## src/rtl/coffee_pkg.sv

```systemverilog
// Shared types and display codes for the coffee machine brew controller.
package coffee_pkg;

    localparam int unsigned SEG_W = 4;

    localparam logic [SEG_W-1:0] SEG_IDLE  = 4'd0;
    localparam logic [SEG_W-1:0] SEG_FAULT = 4'hF;

    typedef enum logic [2:0] {
        IDLE  = 3'd0,
        GRIND = 3'd1,
        BREW  = 3'd2,
        DONE  = 3'd3,
        FAULT = 3'd4
    } state_t;

    // Phase length in seconds as a display/timer code.
    function automatic logic [SEG_W-1:0] secs(input int unsigned s);
        return SEG_W'(s);
    endfunction

endpackage

```

## src/rtl/brew_sequencer_sec_tick.sv

```systemverilog
// One-second prescaler: tick_c is high for one cycle every TICK_DIV cycles.
module sec_tick #(
    parameter int unsigned TICK_DIV = 50_000_000
) (
    input  logic clk,
    input  logic rst,
    input  logic clr,
    output logic tick_c
);

    localparam int unsigned CNT_W = $clog2(TICK_DIV);

    logic [CNT_W-1:0] cnt;

    assign tick_c = (cnt == CNT_W'(TICK_DIV - 1));

    // Clear restarts the second so a freshly entered phase gets a full one.
    always_ff @(posedge clk) begin
        if (rst || clr) begin
            cnt <= '0;
        end else if (tick_c) begin
            cnt <= '0;
        end else begin
            cnt <= cnt + CNT_W'(1);
        end
    end

endmodule

```

## src/rtl/brew_sequencer.sv

```systemverilog
// Coffee machine cycle controller: GRIND -> BREW -> DONE with countdown display.
module brew_sequencer
    import coffee_pkg::*;
#(
    parameter int unsigned TICK_DIV     = 50_000_000,
    parameter int unsigned GRIND_S      = 3,
    parameter int unsigned BREW_SMALL_S = 5,
    parameter int unsigned BREW_LARGE_S = 9,
    parameter int unsigned DONE_S       = 2
) (
    input  logic             Clk,
    input  logic             Rst,
    input  logic             Start,
    input  logic             Cancel,
    input  logic             Cup_sel,
    input  logic             Water_ok,
    output logic [SEG_W-1:0] Seg,
    output logic             Grinder,
    output logic             Pump,
    output logic             Ready,
    output logic             Busy
);

    localparam int unsigned TIMER_W = SEG_W;

    state_t             state, state_next;
    logic [TIMER_W-1:0] timer, timer_next;
    logic               cup_large, cup_large_next;
    logic               tick_c;
    logic               tick_clr_c;

    logic [SEG_W-1:0]   seg_next;
    logic               grinder_next, pump_next, ready_next, busy_next;

    assign tick_clr_c = (state_next != state);

    sec_tick #(
        .TICK_DIV(TICK_DIV)
    ) u_sec_tick (
        .clk    (Clk),
        .rst    (Rst),
        .clr    (tick_clr_c),
        .tick_c (tick_c)
    );

    // State, timer and registered outputs.
    always_ff @(posedge Clk) begin
        if (Rst) begin
            state     <= IDLE;
            timer     <= '0;
            cup_large <= 1'b0;
            Seg       <= SEG_IDLE;
            Grinder   <= 1'b0;
            Pump      <= 1'b0;
            Ready     <= 1'b0;
            Busy      <= 1'b0;
        end else begin
            state     <= state_next;
            timer     <= timer_next;
            cup_large <= cup_large_next;
            Seg       <= seg_next;
            Grinder   <= grinder_next;
            Pump      <= pump_next;
            Ready     <= ready_next;
            Busy      <= busy_next;
        end
    end

    // Next state: Cancel > water fault > tick completion > Start.
    always_comb begin
        state_next     = state;
        timer_next     = timer;
        cup_large_next = cup_large;
        case (state)
            IDLE: begin
                if (!Cancel && Start) begin
                    if (Water_ok) begin
                        state_next     = GRIND;
                        timer_next     = secs(GRIND_S);
                        cup_large_next = Cup_sel;
                    end else begin
                        state_next = FAULT;
                    end
                end
            end
            GRIND, BREW: begin
                if (Cancel) begin
                    state_next = IDLE;
                    timer_next = '0;
                end else if (!Water_ok) begin
                    state_next = FAULT;
                end else if (tick_c) begin
                    if (timer == TIMER_W'(1)) begin
                        if (state == GRIND) begin
                            state_next = BREW;
                            timer_next = cup_large ? secs(BREW_LARGE_S) : secs(BREW_SMALL_S);
                        end else begin
                            state_next = DONE;
                            timer_next = secs(DONE_S);
                        end
                    end else begin
                        timer_next = timer - TIMER_W'(1);
                    end
                end
            end
            DONE: begin
                if (Cancel) begin
                    state_next = IDLE;
                    timer_next = '0;
                end else if (tick_c) begin
                    if (timer == TIMER_W'(1)) begin
                        state_next = IDLE;
                        timer_next = '0;
                    end else begin
                        timer_next = timer - TIMER_W'(1);
                    end
                end
            end
            FAULT: begin
                if (Cancel) begin
                    state_next = IDLE;
                    timer_next = '0;
                end
            end
            default: begin
                state_next = IDLE;
                timer_next = '0;
            end
        endcase
    end

    // Output decode from the state being entered, so outputs align with it.
    always_comb begin
        seg_next     = SEG_IDLE;
        grinder_next = 1'b0;
        pump_next    = 1'b0;
        ready_next   = 1'b0;
        busy_next    = 1'b0;
        case (state_next)
            GRIND: begin
                seg_next     = timer_next;
                grinder_next = 1'b1;
                busy_next    = 1'b1;
            end
            BREW: begin
                seg_next  = timer_next;
                pump_next = 1'b1;
                busy_next = 1'b1;
            end
            DONE:    ready_next = 1'b1;
            FAULT:   seg_next   = SEG_FAULT;
            default: seg_next   = SEG_IDLE;
        endcase
    end

endmodule
```

## config.mk

```make
export PLATFORM = ihp-sg13g2
export DESIGN_NAME = brew_sequencer
export DESIGN_NICKNAME = d
export VERILOG_FILES = /design/src/rtl/coffee_pkg.sv /design/src/rtl/brew_sequencer_sec_tick.sv /design/src/rtl/brew_sequencer.sv
export SDC_FILE = /design/constraint.sdc
export NUM_CORES = 1
export LEC_CHECK = 0
export ABC_AREA = 1
export BUFFER_PORTS_ARGS = -buffer_cell sg13g2_buf_4
export CORE_MARGIN = 20
export CORE_UTILIZATION = 30
export DETAILED_ROUTE_END_ITERATION = 10
export PLACE_DENSITY = 0.58
export SETUP_SLACK_MARGIN = 0.02
export SLEW_MARGIN = 25
export SYNTH_ARGS = -nofsm -noshare
export SYNTH_HDL_FRONTEND = slang
export SYNTH_HIERARCHICAL = 1
export SYNTH_SLANG_ARGS = --single-unit
```

## constraint.sdc

```tcl
create_clock -name Clk -period 3.06 [get_ports Clk]
set_clock_uncertainty 0.2 [all_clocks]
set_input_delay 0.612 -clock Clk [delete_from_list [all_inputs] [get_ports Clk]]
set_output_delay 0.612 -clock Clk [all_outputs]
set_load 0.02 [all_outputs]
```

## ihp-sg13g2_excerpts/config.mk

```make
# Excerpt of ihp-sg13g2/config.mk
# The design's config.mk overrides what is set with ?=.
export DONT_USE_CELLS += \
sg13g2_lgcp_1 \
sg13g2_sighold \
sg13g2_slgcp_1 \
sg13g2_dfrbp_2
export CORE_MARGIN ?= 17.5
export PLACE_DENSITY ?= 0.65
export MIN_ROUTING_LAYER    ?= Metal2
export MAX_ROUTING_LAYER    ?= Metal5
```

## ihp-sg13g2_excerpts/tech.lef

```lef
# Excerpt of ihp-sg13g2/lef/sg13g2_tech.lef
LAYER Metal1
  TYPE ROUTING ;
  DIRECTION HORIZONTAL ;
  PITCH 0.42 ;
  WIDTH 0.16 ;
END Metal1
LAYER Metal2
  TYPE ROUTING ;
  DIRECTION VERTICAL ;
  PITCH 0.48 ;
  WIDTH 0.20 ;
END Metal2
LAYER Metal3
  TYPE ROUTING ;
  DIRECTION HORIZONTAL ;
  PITCH 0.42 ;
  WIDTH 0.20 ;
END Metal3
LAYER Metal4
  TYPE ROUTING ;
  DIRECTION VERTICAL ;
  PITCH 0.48 ;
  WIDTH 0.20 ;
END Metal4
LAYER Metal5
  TYPE ROUTING ;
  DIRECTION HORIZONTAL ;
  PITCH 0.42 ;
  WIDTH 0.20 ;
END Metal5
# Excerpt of ihp-sg13g2/lef/sg13g2_stdcell.lef
SITE CoreSite
  CLASS CORE ;
  SIZE 0.48 BY 3.78 ;
END CoreSite
```

## ihp-sg13g2_excerpts/setRC.tcl

```tcl
# Excerpt of ihp-sg13g2/setRC.tcl
# kohm/um and pF/um, for estimates until the routed wires are extracted.
set_layer_rc -layer Metal2 -resistance 2.53519E-03 -capacitance 1.69121E-04
set_layer_rc -layer Metal3 -resistance 1.54329E-03 -capacitance 1.82832E-04
set_layer_rc -layer Metal4 -resistance 6.31424E-04 -capacitance 1.66454E-04
set_layer_rc -layer Metal5 -resistance 6.84051E-04 -capacitance 8.57431E-05
set_wire_rc -signal -resistance 2.07259E-03 -capacitance 1.73072E-04
set_wire_rc -clock -resistance 2.48603E-03 -capacitance 1.44812E-04
```

## ihp-sg13g2_excerpts/cells.lib

```liberty
/* Excerpt of the cell library that the flow read, with its values unchanged. It holds, for a
   selection of cell families, the type with the most instances after synthesis. Some cells of the
   worst setup path after synthesis are included. Some of that path's arcs have their delay table,
   with only the index points near the path's slews and loads. Of an arc's conditions, only those
   that set its delay on the path are kept. Everything else is left out. */
/* ihp-sg13g2/lib/sg13g2_stdcell_typ_1p20V_25C.lib */
library (sg13g2_stdcell_typ_1p20V_25C) {
  delay_model : table_lookup;
  capacitive_load_unit (1,pf);
  leakage_power_unit : "1pW";
  time_unit : "1ns";
  voltage_unit : "1V";
  nom_temperature : 25;
  nom_voltage : 1.2;
  operating_conditions (sg13g2_stdcell_typ_1p20V_25C) {
    process : 1;
    temperature : 25;
    voltage : 1.2;
  }
  lu_table_template (TIMING_DELAY_7x7ds1) {
    variable_1 : input_net_transition;
    variable_2 : total_output_net_capacitance;
  }
  cell (sg13g2_a21oi_1) {
    area : 9.072;
    cell_leakage_power : 114.477;
    pin (Y) {
      direction : "output";
      function : "!((A1*A2)+B1)";
      max_capacitance : 0.3;
    }
    pin (A1) {
      direction : "input";
      capacitance : 0.00301392;
      rise_capacitance : 0.00298592;
      fall_capacitance : 0.00304192;
    }
    pin (A2) {
      direction : "input";
      capacitance : 0.00304949;
      rise_capacitance : 0.00309582;
      fall_capacitance : 0.00300316;
    }
    pin (B1) {
      direction : "input";
      capacitance : 0.00287829;
      rise_capacitance : 0.0029488;
      fall_capacitance : 0.00280779;
    }
  }
  cell (sg13g2_dfrbpq_1) {
    area : 48.9888;
    cell_leakage_power : 510.516;
    pin (Q) {
      direction : "output";
      function : "IQ";
      max_capacitance : 0.3;
    }
    pin (CLK) {
      direction : "input";
      capacitance : 0.00276968;
      rise_capacitance : 0.00296935;
      fall_capacitance : 0.00253673;
    }
    pin (D) {
      direction : "input";
      capacitance : 0.00141962;
      rise_capacitance : 0.00140953;
      fall_capacitance : 0.00142972;
    }
    pin (RESET_B) {
      direction : "input";
      capacitance : 0.00508666;
      rise_capacitance : 0.00509659;
      fall_capacitance : 0.00507838;
    }
    ff (IQ,IQN) {
      clear : "RESET_B'";
      clocked_on : "CLK";
      next_state : "D";
    }
  }
  cell (sg13g2_inv_1) {
    area : 5.4432;
    cell_leakage_power : 63.0032;
    pin (Y) {
      direction : "output";
      function : "!(A)";
      max_capacitance : 0.3;
      timing () {
        related_pin : "A";
        timing_sense : negative_unate;
        timing_type : combinational;
        cell_rise (TIMING_DELAY_7x7ds1) {
          index_1 ("0.0186, 0.0966, 0.174");
          index_2 ("0.001, 0.0234");
          values ( \
            "0.0205647, 0.0848969", \
            "0.0398334, 0.127379", \
            "0.0494593, 0.16103" \
          );
        }
      }
    }
    pin (A) {
      direction : "input";
      capacitance : 0.00286745;
      rise_capacitance : 0.0029192;
      fall_capacitance : 0.00281571;
    }
  }
  cell (sg13g2_nand2_1) {
    area : 7.2576;
    cell_leakage_power : 81.2456;
    pin (Y) {
      direction : "output";
      function : "!(A*B)";
      max_capacitance : 0.3;
      timing () {
        related_pin : "A";
        timing_sense : negative_unate;
        timing_type : combinational;
        cell_fall (TIMING_DELAY_7x7ds1) {
          index_1 ("0.0186, 0.0966, 0.174");
          index_2 ("0.001, 0.0234");
          values ( \
            "0.0301493, 0.124142", \
            "0.0529312, 0.165599", \
            "0.0657727, 0.201198" \
          );
        }
      }
    }
    pin (A) {
      direction : "input";
      capacitance : 0.00288593;
      rise_capacitance : 0.00292764;
      fall_capacitance : 0.00284422;
    }
    pin (B) {
      direction : "input";
      capacitance : 0.00297812;
      rise_capacitance : 0.00309603;
      fall_capacitance : 0.0028602;
    }
  }
  cell (sg13g2_nor2_1) {
    area : 7.2576;
    cell_leakage_power : 82.9235;
    pin (Y) {
      direction : "output";
      function : "!(A+B)";
      max_capacitance : 0.3;
      timing () {
        related_pin : "B";
        timing_sense : negative_unate;
        timing_type : combinational;
        cell_rise (TIMING_DELAY_7x7ds1) {
          index_1 ("0.0186, 0.0966");
          index_2 ("0.001, 0.0234, 0.039");
          values ( \
            "0.0354437, 0.167884, 0.257977", \
            "0.0583183, 0.203188, 0.293381" \
          );
        }
      }
    }
    pin (A) {
      direction : "input";
      capacitance : 0.00304068;
      rise_capacitance : 0.00301218;
      fall_capacitance : 0.00306918;
    }
    pin (B) {
      direction : "input";
      capacitance : 0.00291906;
      rise_capacitance : 0.00299277;
      fall_capacitance : 0.00284534;
    }
  }
  cell (sg13g2_xnor2_1) {
    area : 14.5152;
    pin (Y) {
      direction : "output";
      function : "!(A^B)";
      max_capacitance : 0.3;
      timing () {
        related_pin : "B";
        timing_sense : positive_unate;
        timing_type : combinational;
        when : "A";
        cell_rise (TIMING_DELAY_7x7ds1) {
          index_1 ("0.0186, 0.0966, 0.174, 0.3294");
          index_2 ("0.001, 0.0234");
          values ( \
            "0.0680719, 0.134896", \
            "0.100331, 0.168662", \
            "0.121679, 0.190904", \
            "0.151833, 0.223555" \
          );
        }
      }
    }
    pin (A) {
      direction : "input";
      capacitance : 0.00562179;
      rise_capacitance : 0.00565498;
      fall_capacitance : 0.0055886;
    }
    pin (B) {
      direction : "input";
      capacitance : 0.00508831;
      rise_capacitance : 0.00510961;
      fall_capacitance : 0.00506701;
    }
  }
}
```

# == Word-level counts from Yosys, hierarchy flattened ==
# Cells that the tools add are included.
# word_totals
ff_bits,42
in_bits,6
output_inout_bits,8
word_cells,60
# classes
add_sub_neg,2
n_eq_ne,11
mux,30
reduce_logical,8
# op_table
operator,n
2-to-1 mux 4 bit,12
2-to-1 mux 3 bit,10
adder 26 x 1 -> 26 bit (second input constant),1
equality test 26 bit (second input constant),1
one-hot mux 4 bit (4 select lines),1
equality test 3 x 2 -> 1 bit (second input constant),4
one-hot mux 3 bit (4 select lines),1
one-hot mux 4 bit (2 select lines),1
equality test 3 x 1 -> 1 bit (second input constant),2
equality test 3 bit (second input constant),2
OR reduction 2 bit,3
2-to-1 mux 1 bit,5
equality test 4 x 1 -> 1 bit (second input constant),1
subtractor 4 x 1 -> 4 bit (second input constant),1
logical NOT 3 bit,1
inequality test 3 bit,1
AND reduction 3 bit,1
logical AND 1 bit,1
logical NOT 1 bit,1
logical OR 1 bit,1

# == Depth between registers and ports, before layout ==
# depth
depth_word,10
depth_mapped,18
ltp_nobuf,17

# == Hierarchy ==
# Netlist, hierarchy kept.
# by_module_without_submodules
module,n_inst,cells_each,area_per_inst_um2,seq_area_each_um2
sec_tick,1,142,2229.9,1273.7
brew_sequencer,1,134,1750.9,783.8

# == Least setup slack after synthesis ==
# Ideal clock, no wire load.
# synth_timing
kind,register -> register
start,reg u_sec_tick.cnt[1]
end,reg u_sec_tick.cnt[13]
setup_time_ps,130
arrival_time_ps,1861
t_required_ps,2730
path_slack_ps,869
stages_incl_launch_ff,16
path_buffers,1
period_less_slack_ps,2191
cell_sequence,dfrbpq_1 > nand3_1 > nor3_2 > nand2_1 > inv_1 > nand2_1 > nor2_1 > a21oi_1 > nor2_1 > xnor2_1 > nand3_1 > nor2_1 > nor2b_1 > inv_1 > buf_1 > nor3_1
# synth_via
elab_chain_len,8
word_cells_on_any_way,11
cone_classes,add/sub (1); eq/ne (2); mux (6); reduce/logical (2)
# synth_rtl
element,line,rtl
start: declaration,brew_sequencer_sec_tick.sv:13,logic [CNT_W-1:0] cnt;
start signal: assignment,brew_sequencer_sec_tick.sv:24,cnt <= cnt + CNT_W'(1);
equality test 26 bit *,brew_sequencer_sec_tick.sv:15,assign tick_c = (cnt == CNT_W'(TICK_DIV - 1));
via tick_c,brew_sequencer.sv:29,logic tick_c;
2-to-1 mux 3 bit,brew_sequencer.sv:92,end else if (tick_c) begin
2-to-1 mux 3 bit,brew_sequencer.sv:90,end else if (!Water_ok) begin
2-to-1 mux 3 bit,brew_sequencer.sv:87,if (Cancel) begin
one-hot mux 3 bit (4 select lines) *,brew_sequencer.sv:74,case (state)
inequality test 3 bit *,brew_sequencer.sv:35,assign tick_clr_c = (state_next != state);
via tick_clr_c,brew_sequencer.sv:30,logic tick_clr_c;
logical OR 1 bit *,brew_sequencer_sec_tick.sv:19,if (rst || clr) begin
OR reduction 2 bit (no source line) *,--,
# Mark *: on every way through the listed nets, which the timed path passes. The rest lies on a longest branch.
# A chain may end at the register's enable or synchronous reset.

# == Worst setup path in the final report ==
# layout_timing
start,reg u_sec_tick.cnt[0]
end,reg u_sec_tick.cnt[21]
# Same word-level chain as after synthesis.

# == Use of the excerpt's cells after synthesis ==
# synth_cells_by_type
lib_cell,n,area_um2
dfrbpq_1,42,2057.5
inv_1,42,228.6
nand2_1,39,283.0
nor2_1,37,268.5
a21oi_1,16,145.2
xnor2_1,5,72.6
other types (15),95,925.3
all cells,276,3980.8

# == Cell delays on the worst setup path before layout ==
# Ideal clock, no wire load.
# synth_path_start
kind,register -> register
launch_clk_at_ns,0.0000
# synth_arcs
lib_cell,pins,edge_in_out,input_transition_ns,output_load_pF,cell_delay_ns
dfrbpq_1,CLK -> Q,rise -> rise,0.0000,0.0092,0.1712
nand3_1,C -> Y,rise -> fall,0.0486,0.0111,0.1288
nor3_2,C -> Y,fall -> rise,0.1181,0.0118,0.1248
nand2_1,A -> Y,rise -> fall,0.1221,0.0028,0.0669
inv_1,A -> Y,fall -> rise,0.0476,0.0089,0.0534
nand2_1,A -> Y,rise -> fall,0.0490,0.0059,0.0611
nor2_1,A -> Y,fall -> rise,0.0506,0.0243,0.1910
a21oi_1,A2 -> Y,rise -> fall,0.2165,0.0059,0.1258
nor2_1,A -> Y,fall -> rise,0.0775,0.0171,0.1578
xnor2_1,B -> Y,rise -> rise,0.1589,0.0031,0.1240
nand3_1,B -> Y,rise -> fall,0.0794,0.0028,0.0853
nor2_1,B -> Y,fall -> rise,0.0558,0.0023,0.0544
nor2b_1,B_N -> Y,rise -> rise,0.0453,0.0192,0.1902
inv_1,A -> Y,rise -> fall,0.1781,0.0075,0.0806
buf_1,A -> X,fall -> fall,0.0577,0.0298,0.1394
nor3_1,A -> Y,fall -> rise,0.0991,0.0014,0.1065
# synth_path_end
arrival_time_ns,1.8614
t_required_ns,2.7305
path_slack_ns,0.8691

==> flow_summary_export.csv <==
group,metric,value,unit
final_layout,fin_nets,346,
yosys,yosysSeqAreaShare,51.69,%
status,outcome,"finished, final reports clean",
global_route,grt_pass1_wl,10320,um
setup_path,crit_slowest_cell,"nor2b_1",
global_route,grt_overflow_total,0,
detailed_routing,vias,1772,
detailed_routing,top_layer,"Metal4",
setup_path,rr_startpoint,"u_sec_tick/cnt[0]",
sta,fin_crit_sh,85.25,%
global_route,grt_antenna_before_repair,0,
setup_path,r2r_cells,15,
cts,cts.clk_slew.worst_paths,0.04,ns
final_layout,multiInputGateArea,0.001640,sq mm
place,gp_congestion,0.4731,
final_layout,syn2layout_area_growth,16.23,%
die,start_util,31.65,%
global_route,first_global_vias,1859,
cts,numCtsBuffers,9,
power_and_ir_drop,power.leakage,505.2,nW
place,place_hpwl,4842,um
cts,cts-htree-levels,3,
setup_path,cp.arrival,2.50,ns
power_and_ir_drop,p_per_area,225.0,mW/mm^2
sta,setup_viol,0,
sta,worstMarginPinSlew,0.3142,ns
die,taps,0,
die,dieHeight,155.2,um
die,coreArea,0.01258,sq mm
detailed_routing,postRouteAntennaNets,0,
cts,cts_tree,"built",
power_and_ir_drop,vdd.ir_drop.worst,1.602,mV
setup_path,cp-end-kind,"flip-flop",
setup_path,cp_max_fo,8,
setup_path,startpoint_type,"flip-flop",
global_route,grt_max_degree,9,
sta,max_slew_margin,87.47,%
detailed_routing,wl,6148,um
cts,clockBufferDepth,2,
final_layout,nFillCells,842,
cts,clk_latency,0.23,ns
sta,rsz0062_at_grt,"false",
detailed_routing,routedLengthmetal2,3494,um
yosys,ys_seq_elements,42,
yosys,yosys_warnings,4,
sta,slew_violations,0,
setup_path,path_cells,"nand3_1 -> nor3_2 -> nand2_1 -> inv_1 -> nand2_1 -> nor2_2 -> a21oi_1 -> nor2_1 -> xnor2_1 -> nand3_1 -> nor2_1 -> nor2b_1 -> inv_1 -> buf_1 -> nor3_1",
global_route,grt.total_usage,3.804,%
worst_hold_path,hp-class,"reg -> reg",
detailed_routing,wl_per_cell,17.87,um
die,io_pins,14,
setup_path,crit_start,"u_sec_tick/cnt[0]",
final_layout,num_antenna_cells,0,
detailed_routing,metal4_length,33,um
sta,drv_fanout,0,
yosys,synth_cell_types,21,
place,dp_slack,0.3320,ns
die,dieArea,0.02408,sq mm
cts,cts_setup_buffers,0,
die,std_cell_rows,29,
cts,cts-resized-gates,0,
setup_path,slowest_delay,0.24,ns
final_layout,seqCellArea,0.002058,sq mm
sta,fmax,0.3833,GHz
setup_path,worstSetupPathType,"reg -> reg",
cts,root_buffer,"buf_4",
place,dpl-instance-area,0.004460,sq mm
setup_path,required,2.95,ns
detailed_routing,drc,0,
final_layout,fin_area,0.004627,sq mm
final_layout,drive_above_1_share,14.24,%
yosys,yosysTopAreaCell,"dfrbpq_1",
sta,final_hold_viol_count,0,
cts,clock_sinks,42,
yosys,syn_area_per_cell,14.42,sq um
place,numPortBuffers,13,
sta,fin_setup_tns,0,ns
worst_hold_path,hold_path_depth,2,
sta,period_minus_slack,2.609,ns
yosys,synthesis.area,0.003981,sq mm
worst_hold_path,min_from,"u_sec_tick/cnt[16]",
detailed_routing,drt-initial-drc-count,61,
detailed_routing,first_pass_iters,4,
cts,ctsHoldBuffers,0,
run,cap_violations,0,
detailed_routing,viasPerCell,5.151,
die,die_x,155.2,um
yosys,synthTopCellsByArea,"dfrbpq_1, nand2_1, nor2_1",
yosys,synth_top_cell_area_share,51.69,%
sta,finalWorstSetupSlack,0.4513,ns
detailed_routing,wl_metal3,2620,um
yosys,syn-instance-count,276,
-- worst max-delay path: cells and delay by family, from the launching register on --
kind                   cells  cell delay, ns
AND/OR/NAND/NOR           10            1.35
buffers and inverters      3            0.46
flip-flops                 1            0.21
XOR/XNOR                   1            0.13
AO/OA/AOI/OAI              1            0.12
-- layout make-up --
type	instances	share of cell area, %
repair buffers	16	4.549
flip-flops and latches	42	44.47
tie cells	42	6.588
inverters	45	5.412
clock buffers	9	2.824
multi-input cells	184	35.45
clock inverters	6	0.7059
-- layout by cell type (no fill, tap or decap), types with 6 or more instances in the layout --
| cell type | instances |
|---|---|
| nand4_1 | 6 |
| a21oi_1 | 16 |
| nor2_1 | 36 |
| nor3_1 | 22 |
| inv_1 | 48 |
| buf_4 | 22 |
| o21ai_1 | 9 |
| nand2_2 | 8 |
| nand3_1 | 17 |
| tiehi | 42 |
| dfrbpq_1 | 42 |
| nand2_1 | 39 |
| nor2_2 | 13 |
-- layer usage --
layer	vias up	global-route usage (%)
Metal1	1000	-
Metal2	758	9.232
Metal3	14	6.321
Metal4	0	0
Metal5	-	0
-- power by group --
| part | internal [mW] | switching (mW) |
|---|---|---|
| sequential | 0.752 | 0.00410 |
| combinational | 0.0151 | 0.0311 |
| clock | 0.114 | 0.125 |
| total | 0.881 | 0.160 |
-- cell usage after synthesis (all sizes together) --
library cell / number
nand2: 47
dfrbpq: 42
xnor2: 5
nand2b: 1
buf: 3
o21ai: 9
nor3: 25
nand3: 17
tiehi: 2
nand4: 6
nor2b: 5
and2: 1
inv: 45
a21oi: 16
nor2: 49
a221oi: 1
nor4: 2
-- state kept, by name, summed over array words and instances, names as in the netlist --
register        flops
Busy                1
Grinder             1
Pump                1
Ready               1
Seg                 4
cup_large           1
state               3
timer               4
u_sec_tick/cnt     26
-- stage by stage --
stage	instances	total power, mW	hold slack, ns	util [%]
2_1_floorplan	316	0.7945	0.05860	-
3_3_place_gp	329	0.8105	0.07639	35.46
3_5_place_dp	329	0.8113	0.07851	35.46
4_1_cts	344	1.052	0.08979	36.76
5_1_grt	344	1.081	0.1129	36.79
6_report	344	1.041	0.09022	36.79
-- cells by family (layout without fill, tap and decap cells) --
| logic type | after synthesis | in the layout | synth area share, % |
|---|---|---|---|
| buf+inv | 48 | 76 | 6.837 |
| simple gates | 153 | 153 | 33.23 |
| flops | 42 | 42 | 51.69 |
| xor+xnor | 5 | 5 | 1.823 |
| compound gates | 26 | 26 | 6.062 |
| other cells | 2 | 42 | 0.3646 |
-- final timing paths --
| kind | to | slack, ns |
|---|---|---|
| min reg2reg | u_sec_tick/cnt[16] | 0.09 |
| min | u_sec_tick/cnt[16] | 0.09 |
| max reg2reg | u_sec_tick/cnt[21] | 0.45 |
| max | u_sec_tick/cnt[21] | 0.45 |
(Power assumes the default switching activity.)
